This design was run with a modified .lib file in place of the original IHP SG13G2 PDK's. Gate delays, capacitances and power were changed (see the excerpt below), so these are not the results of the original IHP SG13G2. The PDK's .lef, .gds and wire RC files are unchanged.

<file path="src/rtl/fsm1011_pkg.sv">
// Shared definitions for the fsm1011 detector and its serializer front end:
// serializer state encoding, default geometry and the detector's target pattern.
package fsm1011_pkg;

  typedef enum logic {
    IDLE  = 1'b0,
    SHIFT = 1'b1
  } ser_state_t;

  localparam int DEF_WIDTH   = 8;
  localparam int DEF_BIT_DIV = 1;

  localparam logic [3:0] SEQ_1011 = 4'b1011;

endpackage

</file>
<file path="src/rtl/bit_tick_gen.sv">
// Bit-period divider: counts 0..BIT_DIV-1 while enabled and flags the final count.
// With BIT_DIV=1 the counter stays at 0 and tick follows en.
module bit_tick_gen #(
  parameter int BIT_DIV = 1
) (
  input  logic clk,
  input  logic rst,
  input  logic clr,
  input  logic en,
  output logic tick,
  output logic at_zero
);

  localparam int CW = (BIT_DIV > 1) ? $clog2(BIT_DIV) : 1;
  localparam logic [CW-1:0] LAST = CW'(BIT_DIV - 1);

  logic [CW-1:0] r_cnt;

  always_ff @(posedge clk or negedge rst) begin
    if (!rst) begin
      r_cnt <= '0;
    end else if (clr) begin
      r_cnt <= '0;
    end else if (en) begin
      r_cnt <= (r_cnt == LAST) ? '0 : r_cnt + CW'(1);
    end
  end

  assign tick    = en && (r_cnt == LAST);
  assign at_zero = (r_cnt == '0);

endmodule

</file>
<file path="src/rtl/seq_bit_serializer.sv">
// Parallel-to-serial feeder for the fsm1011 detector: words arrive on a
// valid/ready handshake and leave on x one bit at a time, gap-free when streamed.
module seq_bit_serializer
  import fsm1011_pkg::*;
#(
  parameter int WIDTH     = DEF_WIDTH,
  parameter int BIT_DIV   = DEF_BIT_DIV,
  parameter int MSB_FIRST = 1
) (
  input  logic             clk,
  input  logic             rst,
  input  logic [WIDTH-1:0] din,
  input  logic             din_valid,
  output logic             din_ready,
  output logic             x,
  output logic             x_valid,
  output logic             bit_strobe,
  output logic             busy
);

  localparam int BW = $clog2(WIDTH);
  localparam logic [BW-1:0] LAST_BIT = BW'(WIDTH - 1);

  ser_state_t       r_state;
  logic [WIDTH-1:0] r_shreg;
  logic [BW-1:0]    r_bitcnt;

  logic             w_shifting;
  logic             w_tick;
  logic             w_div_zero;
  logic             w_last;
  logic             w_ready;
  logic             w_load;
  logic             w_head;
  logic [WIDTH-1:0] w_shifted;

  assign w_shifting = (r_state == SHIFT);
  assign w_last     = w_tick && (r_bitcnt == LAST_BIT);
  // Ready depends only on state and counters so upstream can never loop valid into it.
  assign w_ready    = (r_state == IDLE) || w_last;
  assign w_load     = din_valid && w_ready;

  generate
    if (MSB_FIRST != 0) begin : g_msb
      assign w_head    = r_shreg[WIDTH-1];
      assign w_shifted = {r_shreg[WIDTH-2:0], 1'b0};
    end else begin : g_lsb
      assign w_head    = r_shreg[0];
      assign w_shifted = {1'b0, r_shreg[WIDTH-1:1]};
    end
  endgenerate

  bit_tick_gen #(
    .BIT_DIV (BIT_DIV)
  ) u_tick (
    .clk     (clk),
    .rst     (rst),
    .clr     (w_load),
    .en      (w_shifting),
    .tick    (w_tick),
    .at_zero (w_div_zero)
  );

  always_ff @(posedge clk or negedge rst) begin
    if (!rst) begin
      r_state  <= IDLE;
      r_shreg  <= '0;
      r_bitcnt <= '0;
    end else if (w_load) begin
      r_state  <= SHIFT;
      r_shreg  <= din;
      r_bitcnt <= '0;
    end else if (w_last) begin
      r_state  <= IDLE;
      r_bitcnt <= '0;
    end else if (w_tick) begin
      r_shreg  <= w_shifted;
      r_bitcnt <= r_bitcnt + BW'(1);
    end
  end

  // x comes straight from registers, so din never reaches it combinationally.
  assign x          = w_shifting && w_head;
  assign x_valid    = w_shifting;
  assign busy       = w_shifting;
  assign bit_strobe = w_shifting && w_div_zero;
  assign din_ready  = w_ready;

endmodule

</file>
<file path="config.mk">
export PLATFORM = ihp-sg13g2
export DESIGN_NAME = seq_bit_serializer
export DESIGN_NICKNAME = d
export VERILOG_FILES = /design/src/rtl/fsm1011_pkg.sv /design/src/rtl/bit_tick_gen.sv /design/src/rtl/seq_bit_serializer.sv
export SDC_FILE = /design/constraint.sdc
export NUM_CORES = 1
export LEC_CHECK = 0
export ABC_AREA = 0
export ABC_CLOCK_PERIOD_IN_PS = 1300
export BUFFER_PORTS_ARGS = -buffer_cell sg13g2_buf_4
export CORE_AREA = 20 20 83 86
export DETAILED_ROUTE_END_ITERATION = 12
export DIE_AREA = 0 0 103 106
export LIB_FILES = /design/modified/sg13g2_stdcell_typ_1p20V_25C.lib
export PLACE_DENSITY = 0.55
export SLEW_MARGIN = 20
export SYNTH_ARGS = -nofsm -noshare
export SYNTH_HDL_FRONTEND = slang
export SYNTH_SLANG_ARGS = --single-unit
</file>
<file path="constraint.sdc">
create_clock -name clk -period 1.3 [get_ports clk]
set_input_delay 0.39 -clock clk [delete_from_list [all_inputs] [get_ports clk]]
set_output_delay 0.39 -clock clk [all_outputs]
set_load 0.02 [all_outputs]
</file>
<file path="ihp-sg13g2_excerpts/config.mk">
# Excerpt of ihp-sg13g2/config.mk
# The design's config.mk overrides what is set with ?=.
export DONT_USE_CELLS += \
sg13g2_lgcp_1 \
sg13g2_sighold \
sg13g2_slgcp_1 \
sg13g2_dfrbp_2
export IO_PLACER_V ?= Metal2
export IO_PLACER_H ?= Metal3
export MIN_ROUTING_LAYER    ?= Metal2
export MAX_ROUTING_LAYER    ?= Metal5
</file>
<file path="ihp-sg13g2_excerpts/tech.lef">
# Excerpt of ihp-sg13g2/lef/sg13g2_tech.lef
LAYER Metal1
  TYPE ROUTING ;
  DIRECTION HORIZONTAL ;
  PITCH 0.42 ;
  WIDTH 0.16 ;
END Metal1
LAYER Metal2
  TYPE ROUTING ;
  DIRECTION VERTICAL ;
  PITCH 0.48 ;
  WIDTH 0.20 ;
END Metal2
LAYER Metal3
  TYPE ROUTING ;
  DIRECTION HORIZONTAL ;
  PITCH 0.42 ;
  WIDTH 0.20 ;
END Metal3
LAYER Metal4
  TYPE ROUTING ;
  DIRECTION VERTICAL ;
  PITCH 0.48 ;
  WIDTH 0.20 ;
END Metal4
LAYER Metal5
  TYPE ROUTING ;
  DIRECTION HORIZONTAL ;
  PITCH 0.42 ;
  WIDTH 0.20 ;
END Metal5
# Excerpt of ihp-sg13g2/lef/sg13g2_stdcell.lef
SITE CoreSite
  CLASS CORE ;
  SIZE 0.48 BY 3.78 ;
END CoreSite
</file>
<file path="ihp-sg13g2_excerpts/setRC.tcl">
# Excerpt of ihp-sg13g2/setRC.tcl
# Resistance in kohm and capacitance in pF, per um of wire. Final timing uses extracted values instead.
set_layer_rc -layer Metal2 -resistance 2.53519E-03 -capacitance 1.69121E-04
set_layer_rc -layer Metal3 -resistance 1.54329E-03 -capacitance 1.82832E-04
set_layer_rc -layer Metal4 -resistance 6.31424E-04 -capacitance 1.66454E-04
set_layer_rc -layer Metal5 -resistance 6.84051E-04 -capacitance 8.57431E-05
set_wire_rc -signal -resistance 2.07259E-03 -capacitance 1.73072E-04
set_wire_rc -clock -resistance 2.48603E-03 -capacitance 1.44812E-04
</file>
<file path="ihp-sg13g2_excerpts/modified/cells.lib">
/* modified .lib (not the original values) */
/* Excerpt of the modified library that the flow read. It holds, for a selection of cell families,
   the type with the most instances after synthesis (run 1). It also covers part of the worst setup
   path after layout (run 1). Some of that path's arcs have their delay table, with only the index
   points near the path's slews and loads. Further tables are examples, with their first few index
   points only. Everything else is left out. */
/* /design/modified/sg13g2_stdcell_typ_1p20V_25C.lib (modified) */
library (sg13g2_stdcell_typ_1p20V_25C) {
  delay_model : table_lookup;
  capacitive_load_unit (1,pf);
  leakage_power_unit : "1pW";
  time_unit : "1ns";
  voltage_unit : "1V";
  nom_voltage : 1.2;
  power_lut_template (POWER_7x7ds1) {
    variable_1 : input_transition_time;
    variable_2 : total_output_net_capacitance;
  }
  lu_table_template (TIMING_DELAY_7x7ds1) {
    variable_1 : input_net_transition;
    variable_2 : total_output_net_capacitance;
  }
  power_lut_template (passive_POWER_7x1ds1) {
    variable_1 : input_transition_time;
  }
  cell (sg13g2_a22oi_1) {
    area : 10.8486;
    cell_leakage_power : 101.371;
    pin (Y) {
      direction : "output";
      function : "!((A1*A2)+(B1*B2))";
      max_capacitance : 0.3;
      timing () {
        related_pin : "A1";
        timing_sense : negative_unate;
        timing_type : combinational;
        cell_rise (TIMING_DELAY_7x7ds1) {
          index_1 ("0.0186, 0.0966");
          index_2 ("0.001, 0.0234, 0.039");
          values ( \
            "0.041638, 0.142873, 0.212321", \
            "0.0631616, 0.168519, 0.238253" \
          );
        }
      }
    }
    pin (A1) {
      direction : "input";
      capacitance : 0.002576;
      rise_capacitance : 0.00255687;
      fall_capacitance : 0.00259512;
    }
    pin (A2) {
      direction : "input";
      capacitance : 0.00256942;
      rise_capacitance : 0.00261206;
      fall_capacitance : 0.00252679;
    }
    pin (B1) {
      direction : "input";
      capacitance : 0.00252143;
      rise_capacitance : 0.00263529;
      fall_capacitance : 0.00240758;
    }
    pin (B2) {
      direction : "input";
      capacitance : 0.00250277;
      rise_capacitance : 0.0025554;
      fall_capacitance : 0.00245016;
    }
  }
  cell (sg13g2_and2_1) {
    area : 9.072;
    cell_leakage_power : 74.3094;
    pin (X) {
      direction : "output";
      function : "(A*B)";
      max_capacitance : 0.3;
      timing () {
        related_pin : "A";
        timing_sense : positive_unate;
        timing_type : combinational;
        cell_rise (TIMING_DELAY_7x7ds1) {
          index_1 ("0.0186, 0.0966");
          index_2 ("0.001, 0.0234, 0.039");
          values ( \
            "0.0775681, 0.158046, 0.209178", \
            "0.11523, 0.196847, 0.24789" \
          );
        }
      }
    }
    pin (A) {
      direction : "input";
      capacitance : 0.00188149;
      rise_capacitance : 0.00188283;
      fall_capacitance : 0.00188015;
    }
    pin (B) {
      direction : "input";
      capacitance : 0.00187673;
      rise_capacitance : 0.00191623;
      fall_capacitance : 0.00183723;
    }
  }
  cell (sg13g2_buf_1) {
    area : 7.2576;
    cell_leakage_power : 54.0553;
    pin (X) {
      direction : "output";
      function : "A";
      max_capacitance : 0.3;
    }
    pin (A) {
      direction : "input";
      capacitance : 0.00151647;
      rise_capacitance : 0.00153613;
      fall_capacitance : 0.00149681;
    }
  }
  cell (sg13g2_buf_4) {
    area : 14.5152;
    pin (X) {
      direction : "output";
      function : "A";
      max_capacitance : 1.2;
      timing () {
        related_pin : "A";
        timing_sense : positive_unate;
        timing_type : combinational;
        cell_rise (TIMING_DELAY_7x7ds1) {
          index_1 ("0.0186, 0.0966");
          index_2 ("0.001, 0.0936, 0.156");
          values ( \
            "0.094956, 0.196272, 0.255262", \
            "0.150833, 0.253734, 0.312417" \
          );
        }
      }
    }
    pin (A) {
      direction : "input";
      capacitance : 0.00248044;
      rise_capacitance : 0.00258566;
      fall_capacitance : 0.00237522;
    }
  }
  cell (sg13g2_dfrbpq_1) {
    area : 48.9888;
    cell_leakage_power : 301.204;
    pin (Q) {
      direction : "output";
      function : "IQ";
      max_capacitance : 0.3;
      timing () {
        related_pin : "CLK";
        timing_sense : non_unate;
        timing_type : rising_edge;
        cell_rise (TIMING_DELAY_7x7ds1) {
          index_1 ("0.0186, 0.0966");
          index_2 ("0.001, 0.0234");
          values ( \
            "0.146933, 0.208263", \
            "0.18225, 0.24412" \
          );
        }
      }
    }
    pin (CLK) {
      direction : "input";
      capacitance : 0.00188338;
      rise_capacitance : 0.00201916;
      fall_capacitance : 0.00172498;
      internal_power () {
        rise_power (passive_POWER_7x1ds1) {
          index_1 ("0.0186, 0.0966, 0.174");
          values ( \
            "0.00718042, 0.00692933, 0.00694648" \
          );
        }
      }
    }
    pin (D) {
      direction : "input";
      capacitance : 0.000965342;
      rise_capacitance : 0.00095848;
      fall_capacitance : 0.00097221;
    }
    pin (RESET_B) {
      direction : "input";
      capacitance : 0.00345893;
      rise_capacitance : 0.00346568;
      fall_capacitance : 0.0034533;
    }
    ff (IQ,IQN) {
      clear : "RESET_B'";
      clocked_on : "CLK";
      next_state : "D";
    }
  }
  cell (sg13g2_inv_1) {
    area : 5.4432;
    cell_leakage_power : 45.3623;
    pin (Y) {
      direction : "output";
      function : "!(A)";
      max_capacitance : 0.3;
      timing () {
        related_pin : "A";
        timing_sense : negative_unate;
        timing_type : combinational;
        cell_rise (TIMING_DELAY_7x7ds1) {
          index_1 ("0.0186, 0.0966");
          index_2 ("0.001, 0.0234");
          values ( \
            "0.0236494, 0.0976314", \
            "0.0458084, 0.146486" \
          );
        }
      }
    }
    pin (A) {
      direction : "input";
      capacitance : 0.00263805;
      rise_capacitance : 0.00268566;
      fall_capacitance : 0.00259045;
    }
  }
  cell (sg13g2_mux2_1) {
    area : 18.144;
    cell_leakage_power : 226.632;
    pin (X) {
      direction : "output";
      function : "(!S*A0)+(S*A1)";
      max_capacitance : 0.3;
      timing () {
        related_pin : "A0";
        timing_sense : positive_unate;
        timing_type : combinational;
        cell_rise (TIMING_DELAY_7x7ds1) {
          index_1 ("0.0186, 0.0966");
          index_2 ("0.001, 0.0234");
          values ( \
            "0.0606548, 0.114873", \
            "0.08792, 0.142394" \
          );
        }
      }
      internal_power () {
        related_pin : "S";
        rise_power (POWER_7x7ds1) {
          index_1 ("0.0186, 0.0966");
          index_2 ("0.001, 0.0234");
          values ( \
            "0.00462915, 0.00482326", \
            "0.00458257, 0.00476683" \
          );
        }
      }
    }
    pin (A0) {
      direction : "input";
      capacitance : 0.0020298;
      rise_capacitance : 0.0020608;
      fall_capacitance : 0.0019988;
    }
    pin (A1) {
      direction : "input";
      capacitance : 0.00210577;
      rise_capacitance : 0.00213664;
      fall_capacitance : 0.00207489;
    }
    pin (S) {
      direction : "input";
      capacitance : 0.00368673;
      rise_capacitance : 0.00372051;
      fall_capacitance : 0.00365294;
    }
  }
  cell (sg13g2_nand2_1) {
    area : 7.2576;
    cell_leakage_power : 74.746;
    pin (Y) {
      direction : "output";
      function : "!(A*B)";
      max_capacitance : 0.3;
      internal_power () {
        related_pin : "B";
        rise_power (POWER_7x7ds1) {
          index_1 ("0.0186, 0.0966, 0.174");
          index_2 ("0.001, 0.0234");
          values ( \
            "0.00101662, 0.00109351", \
            "0.000937114, 0.00102257", \
            "0.000997746, 0.000990427" \
          );
        }
      }
    }
    pin (A) {
      direction : "input";
      capacitance : 0.00230874;
      rise_capacitance : 0.00234211;
      fall_capacitance : 0.00227538;
    }
    pin (B) {
      direction : "input";
      capacitance : 0.0023825;
      rise_capacitance : 0.00247682;
      fall_capacitance : 0.00228816;
    }
  }
  cell (sg13g2_nand2_2) {
    area : 10.8864;
    pin (Y) {
      direction : "output";
      function : "!(A*B)";
      max_capacitance : 0.6;
      timing () {
        related_pin : "B";
        timing_sense : negative_unate;
        timing_type : combinational;
        cell_rise (TIMING_DELAY_7x7ds1) {
          index_1 ("0.0966, 0.174");
          index_2 ("0.001, 0.0468");
          values ( \
            "0.0458463, 0.125494", \
            "0.0575274, 0.157963" \
          );
        }
      }
    }
    pin (A) {
      direction : "input";
      capacitance : 0.0044733;
      rise_capacitance : 0.00454738;
      fall_capacitance : 0.00439922;
    }
    pin (B) {
      direction : "input";
      capacitance : 0.0045705;
      rise_capacitance : 0.00476185;
      fall_capacitance : 0.00437916;
    }
  }
  cell (sg13g2_nand3_1) {
    area : 9.072;
    pin (Y) {
      direction : "output";
      function : "!(A*B*C)";
      max_capacitance : 0.3;
      timing () {
        related_pin : "B";
        timing_sense : negative_unate;
        timing_type : combinational;
        cell_fall (TIMING_DELAY_7x7ds1) {
          index_1 ("0.0186, 0.0966, 0.174");
          index_2 ("0.001, 0.0234");
          values ( \
            "0.0501159, 0.177324", \
            "0.0745428, 0.209681", \
            "0.0906507, 0.239334" \
          );
        }
      }
    }
    pin (A) {
      direction : "input";
      capacitance : 0.00230382;
      rise_capacitance : 0.00233259;
      fall_capacitance : 0.00227504;
    }
    pin (B) {
      direction : "input";
      capacitance : 0.00240759;
      rise_capacitance : 0.00249193;
      fall_capacitance : 0.00232326;
    }
    pin (C) {
      direction : "input";
      capacitance : 0.00238334;
      rise_capacitance : 0.0024802;
      fall_capacitance : 0.00228647;
    }
  }
  cell (sg13g2_nor2_1) {
    area : 7.2576;
    cell_leakage_power : 42.291;
    pin (Y) {
      direction : "output";
      function : "!(A+B)";
      max_capacitance : 0.3;
      timing () {
        related_pin : "A";
        timing_sense : negative_unate;
        timing_type : combinational;
        cell_rise (TIMING_DELAY_7x7ds1) {
          index_1 ("0.0186, 0.0966, 0.174");
          index_2 ("0.001, 0.0234");
          values ( \
            "0.0432063, 0.178105", \
            "0.0675789, 0.210161", \
            "0.080822, 0.238132" \
          );
        }
      }
    }
    pin (A) {
      direction : "input";
      capacitance : 0.00197644;
      rise_capacitance : 0.00195792;
      fall_capacitance : 0.00199497;
    }
    pin (B) {
      direction : "input";
      capacitance : 0.00189739;
      rise_capacitance : 0.0019453;
      fall_capacitance : 0.00184947;
    }
  }
  cell (sg13g2_o21ai_1) {
    area : 9.072;
    cell_leakage_power : 94.98;
    pin (Y) {
      direction : "output";
      function : "!((A1+A2)*B1)";
      max_capacitance : 0.3;
      timing () {
        related_pin : "A1";
        timing_sense : negative_unate;
        timing_type : combinational;
        cell_rise (TIMING_DELAY_7x7ds1) {
          index_1 ("0.0186, 0.0966");
          index_2 ("0.001, 0.0234, 0.039");
          values ( \
            "0.0594889, 0.199028, 0.294576", \
            "0.08486, 0.227868, 0.323668" \
          );
        }
      }
    }
    pin (A1) {
      direction : "input";
      capacitance : 0.00330412;
      rise_capacitance : 0.0033949;
      fall_capacitance : 0.00321334;
    }
    pin (A2) {
      direction : "input";
      capacitance : 0.00327379;
      rise_capacitance : 0.00345699;
      fall_capacitance : 0.00309059;
    }
    pin (B1) {
      direction : "input";
      capacitance : 0.00314544;
      rise_capacitance : 0.00323363;
      fall_capacitance : 0.00305725;
    }
  }
  cell (sg13g2_xor2_1) {
    area : 14.5152;
    cell_leakage_power : 120.131;
    pin (X) {
      direction : "output";
      function : "(A^B)";
      max_capacitance : 0.3;
      timing () {
        related_pin : "A";
        timing_sense : non_unate;
        timing_type : combinational;
        cell_rise (TIMING_DELAY_7x7ds1) {
          index_1 ("0.0186, 0.0966, 0.174");
          index_2 ("0.001, 0.0234");
          values ( \
            "0.04933, 0.16016", \
            "0.0733653, 0.187964", \
            "0.088074, 0.211369" \
          );
        }
      }
    }
    pin (A) {
      direction : "input";
      capacitance : 0.00545801;
      rise_capacitance : 0.00552297;
      fall_capacitance : 0.00539304;
    }
    pin (B) {
      direction : "input";
      capacitance : 0.00487883;
      rise_capacitance : 0.00495593;
      fall_capacitance : 0.00480173;
    }
  }
}
</file>
# results with the modified .lib
# [Cells and area after synthesis (run 1), for the excerpt's cell types]
[synth_cells_by_type] cell_type="mux2_1" count=14 area_um2=254.0
[synth_cells_by_type] cell_type="dfrbpq_1" count=12 area_um2=587.9
[synth_cells_by_type] cell_type="nand2_1" count=4 area_um2=29.0
[synth_cells_by_type] cell_type="xor2_1" count=2 area_um2=29.0
[synth_cells_by_type] cell_type="a22oi_1" count=2 area_um2=21.7
[synth_cells_by_type] cell_type="o21ai_1" count=2 area_um2=18.1
[synth_cells_by_type] cell_type="buf_1" count=2 area_um2=14.5
[synth_cells_by_type] cell_type="inv_1" count=2 area_um2=10.9
[synth_cells_by_type] cell_type="buf_4" count=1 area_um2=14.5
[synth_cells_by_type] cell_type="nand2_2" count=1 area_um2=10.9
[synth_cells_by_type] cell_type="and2_1" count=1 area_um2=9.1
[synth_cells_by_type] cell_type="nand3_1" count=1 area_um2=9.1
[synth_cells_by_type] cell_type="nor2_1" count=1 area_um2=7.3
[synth_cells_by_type] cell_type="types not in the excerpt (2)" count=3 area_um2=41.7
[synth_cells_by_type] cell_type="all cells" count=48 area_um2=1057.7

# [Cell delays on the worst setup path of the routed design (run 1)]
# Extracted parasitics: loads include the wires, and delays are computed at the effective capacitance, not at the whole load.
[layout_launch] path_kind="reg-to-output" launch_clk_at_ns=0.2118
[layout_path_arcs] cell_type="dfrbpq_1" arc="CLK->Q" edges="rise->rise" input_wire_delay_ns=0.0000 input_slew_ns=0.0806 output_load_pF=0.0208 cell_delay_ns=0.2296 out_arrival_ns=0.4414
[layout_path_arcs] cell_type="nand3_1" arc="B->Y" edges="rise->fall" input_wire_delay_ns=0.0002 input_slew_ns=0.0864 output_load_pF=0.0125 cell_delay_ns=0.1402 out_arrival_ns=0.5818
[layout_path_arcs] cell_type="nand2_2" arc="B->Y" edges="fall->rise" input_wire_delay_ns=0.0001 input_slew_ns=0.1194 output_load_pF=0.0090 cell_delay_ns=0.0642 out_arrival_ns=0.6461
[layout_path_arcs] cell_type="buf_4" arc="A->X" edges="rise->rise" input_wire_delay_ns=0.0001 input_slew_ns=0.0459 output_load_pF=0.0228 cell_delay_ns=0.1384 out_arrival_ns=0.7846
[layout_capture] arrival_ns=0.7850 t_required_ns=0.9100 path_slack_ns=0.1250

# results with the modified .lib
==> results.txt, run 1 <==
The routed length on Metal3 came out at 868 um. The endpoint class of the critical path is a primary output. The detailed placement HPWL came out at 1.39 mm. The overall power after layout is 0.889 mW. The analysis attributes to cell leakage a power of 136 nW. The detail route stage leaves a number of antenna-violating nets equal to 0.

The synthesis warning total came out at 1. The most critical setup path has its startpoint at r_bitcnt[0]$_DFFE_PN0P_. For the pin with the worst max-slew slack, the measured transition is 0.227 ns.

The clock net sink count came out at 12. Across all register-to-register paths, the minimum setup slack is 0.36 ns. The count of nets after finishing came out at 79. The number of max-slew violations in the final report is 0.

The wire length of the first global-routing pass came out at 2.72 mm. The final cycle utilization of the critical path came out at 0.904. Clock skew on the completed layout was measured at 0.00947 ns. For this block, the via count after detailed routing is 388. The worst setup path is launched from a register. 16 I/O pins were placed. The number of filler cells placed in the layout is 253.

The number of diodes added for antenna fixing came out at 0. The pin count of the biggest net entering global routing is 9. The multi-input logic area is 406 um2.

The initial antenna violation count was 0. The die outline height is 106 um. The global-route congestion overflow total is 0. The number of setup buffers added after CTS is 0. The congestion estimate from routability-driven global placement came to 0.479. The layout overhead on the synthesized area came out at 21.1%. In this run, distinct cell masters in the synthesized netlist total 15. The region available for standard cell placement spans 0.00377 mm2. The critical path ends at din_ready.

The synthesized netlist net count is 59. The number of hold-repair buffers added at the cts stage came out at 0. The synthesized netlist occupies a cell area of 0.00106 mm2. After synthesis, the mean cell area works out to 22.0 um2. The total power density per cell area came out at 694 mW/mm2. The number of CTS-inserted buffers is 3. Setup violations remaining at the end of the flow were counted as 0. The flow ran to the end, and the final reports show no timing, DRC or antenna violations.

The die footprint came out at 0.0109 mm2. The highest fanout seen on the critical path came out at 5. The worst endpoint data arrival time came out at 0.79 ns. The starting utilization of the core area is 0.280. The buffer depth of the longest clock path is 2. After detailed routing, the wire length on Metal2 is 803 um. The flip-flop and latch count after synthesis came out at 12. Dividing the detail-routed wire length by the instance count gives 25.5 um.

The clock transition time at the flip-flop clock pins of the worst setup and hold paths is 0.08 ns. The number of hold violations in the final report came out at 0. CTS built an H-tree with a depth of 1. The number of gates resized after CTS was 0. The first routing iteration left 12 violations. The library cells used most frequently in the layout, excluding fill and tap cells, are sg13g2_buf_4 (15), sg13g2_mux2_1 (14), sg13g2_dfrbpq_1 (12), sg13g2_nand2_1 (4), sg13g2_buf_2 (4).

The global router's overall resource usage is 0.0239. The critical path is of the register to primary output type. In this run the clock root is driven by a sg13g2_buf_2. Setup repair after global routing left no endpoint under its margin.

The summed area of non-filler cells in the final layout came out at 0.00128 mm2. The commonest non-fill, non-tap cell in the layout is sg13g2_buf_4. The upper clock frequency limit is 851 MHz. Timing analysis after detailed placement gives a worst setup slack of 0.271 ns. The width of the die came out at 103 um. After technology mapping, the gate count stands at 48. The total wirelength of the detailed-routed design is 1.69 mm.

The Metal4 layer wire length in the routed design is 12 um. The share of the Yosys chip area taken by registers is 0.556. The count of input and output buffers came out at 15. In this run the cell area measured after placement is 0.00125 mm2. The cell row count is 16. Across the placement rows, the number of tap cells is 0. Across the run, the number of max-cap violations was 0. Using the TritonRoute via totals, the vias-per-cell ratio works out to 5.88. TritonCTS built the clock tree. For the worst flop-to-flop path, the logic depth is 4.

The number of max-fanout violations in the final report is 0. The final worst-path setup slack came out at 0.125 ns. The remaining design rule violation count came out at 0. Of the cells placed in the final design, the portion with a size suffix greater than 1 is 0.303. The sum of negative setup slack came out at 0 ns.

The first-pass iteration count of the detailed router came out at 4. The worst slew margin relative to its limit came out at 0.909. The flip-flop and latch area is 588 um2. The via count of the first global-routing pass is 442. The endpoint identified for the worst register-to-register timing path is r_shreg[7]$_DFFE_PN0P_. The worst voltage drop across the vdd grid is 2.66 mV. The clock latency on the worst-skew pair is 0.21 ns. The startpoint identified for the worst register-to-register timing path is r_bitcnt[0]$_DFFE_PN0P_. The final critical-path required period is 1.18 ns. The tightest min-delay check is of the register to register type. At the worst endpoint, the required time is 0.91 ns.
[how the worst min path moves through the flow]
stage	start	to	cells past startpoint
6_report	r_shreg[0]$_DFFE_PN0P_	r_shreg[0]$_DFFE_PN0P_	2
3_3_place_gp	r_shreg[0]$_DFFE_PN0P_	r_shreg[0]$_DFFE_PN0P_	2
4_1_cts	r_shreg[0]$_DFFE_PN0P_	r_shreg[0]$_DFFE_PN0P_	2
2_1_floorplan	r_shreg[0]$_DFFE_PN0P_	r_shreg[0]$_DFFE_PN0P_	2
3_5_place_dp	r_shreg[0]$_DFFE_PN0P_	r_shreg[0]$_DFFE_PN0P_	2
5_1_grt	r_shreg[2]$_DFFE_PN0P_	r_shreg[3]$_DFFE_PN0P_	1
[where the power goes]
part           internal, mW  switching [mW]
combinational         0.140           0.141
clock                0.0274          0.0582
sequential            0.464          0.0586
[critical path, stage by stage, from the launching register on]
cell and delay, ns:
sg13g2_dfrbpq_1 0.23, sg13g2_nand3_1 0.14, sg13g2_nand2_2 0.06, sg13g2_buf_4 0.14
[routing by layer]
layer / share of wire / vias to the layer above / GRT usage
Metal5: 0 / - / 0
Metal4: 0.0071 / 0 / 0
Metal3: 0.52 / 4 / 0.0448
Metal2: 0.48 / 176 / 0.0515
Metal1: - / 208 / -
[state kept, by name, indices dropped and copies added, names as in the netlist]
signal    flops
busy          1
r_shreg       8
r_bitcnt      3
[synth_stat cells (all sizes together)]
library cell,instances,area (um2)
dfrbpq,12,588
mux2,14,254
nand2b,2,18.1
nand3,1,9.07
nor2,1,7.26
and2,1,9.07
a22oi,2,21.7
buf,4,52.6
o21ai,2,18.1
xor2,2,29.0
inv,2,10.9
nand2,5,39.9
[area by class of cell]
class,instances,share of cell area
clock buffers,3,0.0212
inverters,2,0.00850
multi-input cells,30,0.317
flip-flops and latches,12,0.459
repair buffers,19,0.194
[per-stage QoR]
| stage | hold slack (ns) | utilization | instances |
|---|---|---|---|
| finish | 0.281 | 0.339 | 66 |
| global route | 0.296 | 0.339 | 66 |
| CTS | 0.284 | 0.339 | 66 |
| detailed placement | 0.264 | 0.332 | 63 |
| global placement | 0.255 | 0.332 | 63 |
| floorplan | 0.237 | - | 48 |
[cells by family after synthesis]
group / Yosys count / share of synthesized area
flip-flops: 12 / 0.556
multiplexers: 14 / 0.240
AO/OA/AOI/OAI: 4 / 0.0377
XOR/XNOR: 2 / 0.0274
buffers and inverters: 6 / 0.0600
AND/OR/NAND/NOR: 10 / 0.0789
Power figures use the tool's default switching activity.
==> inputs of run 2 (changes only) <==
--- a/config.mk
+++ b/config.mk
@@ -13,6 +13,7 @@
 export DIE_AREA = 0 0 103 106
 export LIB_FILES = /design/modified/sg13g2_stdcell_typ_1p20V_25C.lib
 export PLACE_DENSITY = 0.55
+export REMOVE_ABC_BUFFERS = 1
 export SLEW_MARGIN = 20
 export SYNTH_ARGS = -nofsm -noshare
 export SYNTH_HDL_FRONTEND = slang
# results with the modified .lib
==> run 2 against run 1 <==
  * Clock power down 5.6%
  * Sequential power about the same
  * Largest cell class unchanged
  * First-iteration DRC count up 33%
  * Clock-buffer cell count unchanged
  * Largest power group unchanged
==> results.txt, run 2 (synthesized netlist as in run 1, its figures left out) <==
The run finished with clean final reports. The count of cells along the worst hold path is 2. The endpoint class of the critical path is a primary output. The maximum single-stage delay on the critical path came out at 0.22 ns.

The starting utilization of the core area is 0.280. The critical path goes through nand3_1 > nand2_2 > buf_4. For this run, the detailed router's first-pass iteration total came to 2.

By startpoint and endpoint, the worst setup path is classified as register to primary output. The final layout contains routed wiring with a total length of 1.70 mm. The upper clock frequency limit came out at 896 MHz. The slowest library cell on the worst path is sg13g2_dfrbpq_1. The summed area of non-filler cells in the final layout came out at 0.00128 mm2. The number of max-slew violations in the final report is 0. In this run the number of H-tree levels came out at 1. The data required time of the worst path is 0.91 ns. The path depth of the worst reg2reg path is 4. The total number of vias is 378.

The placed instances occupy a cell area of 0.00125 mm2. Buffers placed on the I/O ports in this run total 15. In the finished design, the share of the clock period the worst path needs comes to 0.859.

TritonCTS created 3 clock buffers. The total number of tap cells is 0. The remaining design rule violation count came out at 0. The global-route congestion overflow total came out at 0. The wire length of the first global-routing pass came out at 2.76 mm. The actual slew at the worst max-slew pin came out at 0.226 ns. In this run, post-CTS repair resized a total of 0 instances.

Hold repair after CTS inserted 0 buffers. After detailed routing, the average wire length per cell comes to 25.7 um. The die covers 0.0109 mm2. The setup violation total in the final timing report came out at 0.

The count of pins on the block boundary is 16. The commonest non-fill, non-tap cell in the layout is sg13g2_buf_4. Dividing the detail-routed via count by the number of cells gives 5.73. The first routing iteration left 16 violations. The number of flip-flops under the largest register name is 8.

The width of the die is 103 um. The count of buffers added by post-CTS timing repair for setup is 0. The clock net sink count came out at 12. After filler insertion, the fill cell instance count of the layout stands at 251.

The count of max-cap constraint violations is 0. The cell row count came out at 16. VDD sags by at most 1.89 mV. In the final layout, the share of cells above drive strength 1 is 0.303. The worst endpoint data arrival time is 0.73 ns. The global router's overall resource usage is 0.0247. Clock-pin slew was measured on the worst setup and hold paths at 0.07 ns. For the worst-skew pair, the clock arrives at the later sink with an insertion delay of 0.20 ns. The highest fanout seen on the critical path came out at 5.

The pin count of the biggest net entering global routing is 9. The type of element launching the critical path is a register. The layout overhead on the synthesized area came out at 21.1%. The initial antenna violation count is 0. The sum of negative setup slack came out at 0 ns. TritonCTS built the clock tree. The worst reg-to-reg setup slack is 0.42 ns. The path class of the tightest hold or removal check is register to register. Setup repair after global routing left no endpoint under its margin. In the layout the commonest cells are sg13g2_buf_4 (15), sg13g2_mux2_1 (14), sg13g2_dfrbpq_1 (12), sg13g2_nand2_1 (4), sg13g2_buf_2 (4). At the end of the flow the core is filled with cells to 0.339. The number of hold violations in the final report came to 0. The number of diodes added for antenna fixing is 0.

The via count of the first global-routing pass was 438. The number of max-fanout violations in the final report came to 0. The count of nets after finishing is 79. Ranked by flip-flop count, first place goes to r_shreg. The CTS root buffer is sg13g2_buf_2. The total power density per cell area is 688 mW/mm2.

The final critical-path required period is 1.12 ns. Headroom to the max-slew limit came out at 0.910. The leakage component of the power is 137 nW. The buffer depth of the longest clock path came out at 2. The congestion estimate from routability-driven global placement came to 0.515. The clock tree skew after final layout came out at 0.00366 ns.

The placeable core area came out at 0.00377 mm2. The floorplan step set the die height to 106 um. The detail route stage leaves a number of antenna-violating nets equal to 0.
==> run 2: cell counts in the layout (fill, tap and decap cells not counted) <==
No cell type changed its count.
==> run 2: final timing paths <==
check | to | startpoint
max | din_ready | r_bitcnt[0]$_DFFE_PN0P_
min | r_shreg[0]$_DFFE_PN0P_ | r_shreg[0]$_DFFE_PN0P_
max reg2reg | r_shreg[3]$_DFFE_PN0P_ | r_bitcnt[0]$_DFFE_PN0P_
min reg2reg | r_shreg[0]$_DFFE_PN0P_ | r_shreg[0]$_DFFE_PN0P_
max in group asynchronous | r_bitcnt[2]$_DFFE_PN0P_ | rst
min in group asynchronous | r_shreg[2]$_DFFE_PN0P_ | rst
==> run 2: stage by stage <==
stage	hold slack (ns)	worst slack, ns	power [mW]	cells
6_report	0.277	0.184	0.881	66
5_1_grt	0.295	0.111	0.952	66
4_1_cts	0.278	0.159	0.895	66
3_5_place_dp	0.254	0.244	0.813	63
3_3_place_gp	0.268	0.278	0.815	63
2_1_floorplan	0.236	0.333	0.697	44
==> run 2: power by group <==
group / internal (mW) / switching, mW
clock: 0.0274 / 0.0535
sequential: 0.464 / 0.0607
combinational: 0.140 / 0.135
total: 0.632 / 0.249
==> run 2: layout make-up <==
class                      instances  area [um2]  area share
sequential                        12         588       0.459
multi-input combinational         30         406       0.317
timing repair buffer              19         249       0.194
clock buffer                       3        27.2      0.0212
inverter                           2        10.9     0.00850
==> run 2: per-layer routing <==
layer	wire [um]	track usage	vias to the layer above
Metal5	0	0	-
Metal4	14	0	0
Metal3	870	0.0425	2
Metal2	814	0.0584	168
Metal1	-	-	208
==> run 2: worst max-delay path: cells and delay by family (launching register included) <==
| kind | cells | cell delay, ns |
|---|---|---|
| flops | 1 | 0.22 |
| simple gates | 2 | 0.17 |
| buf+inv | 1 | 0.13 |
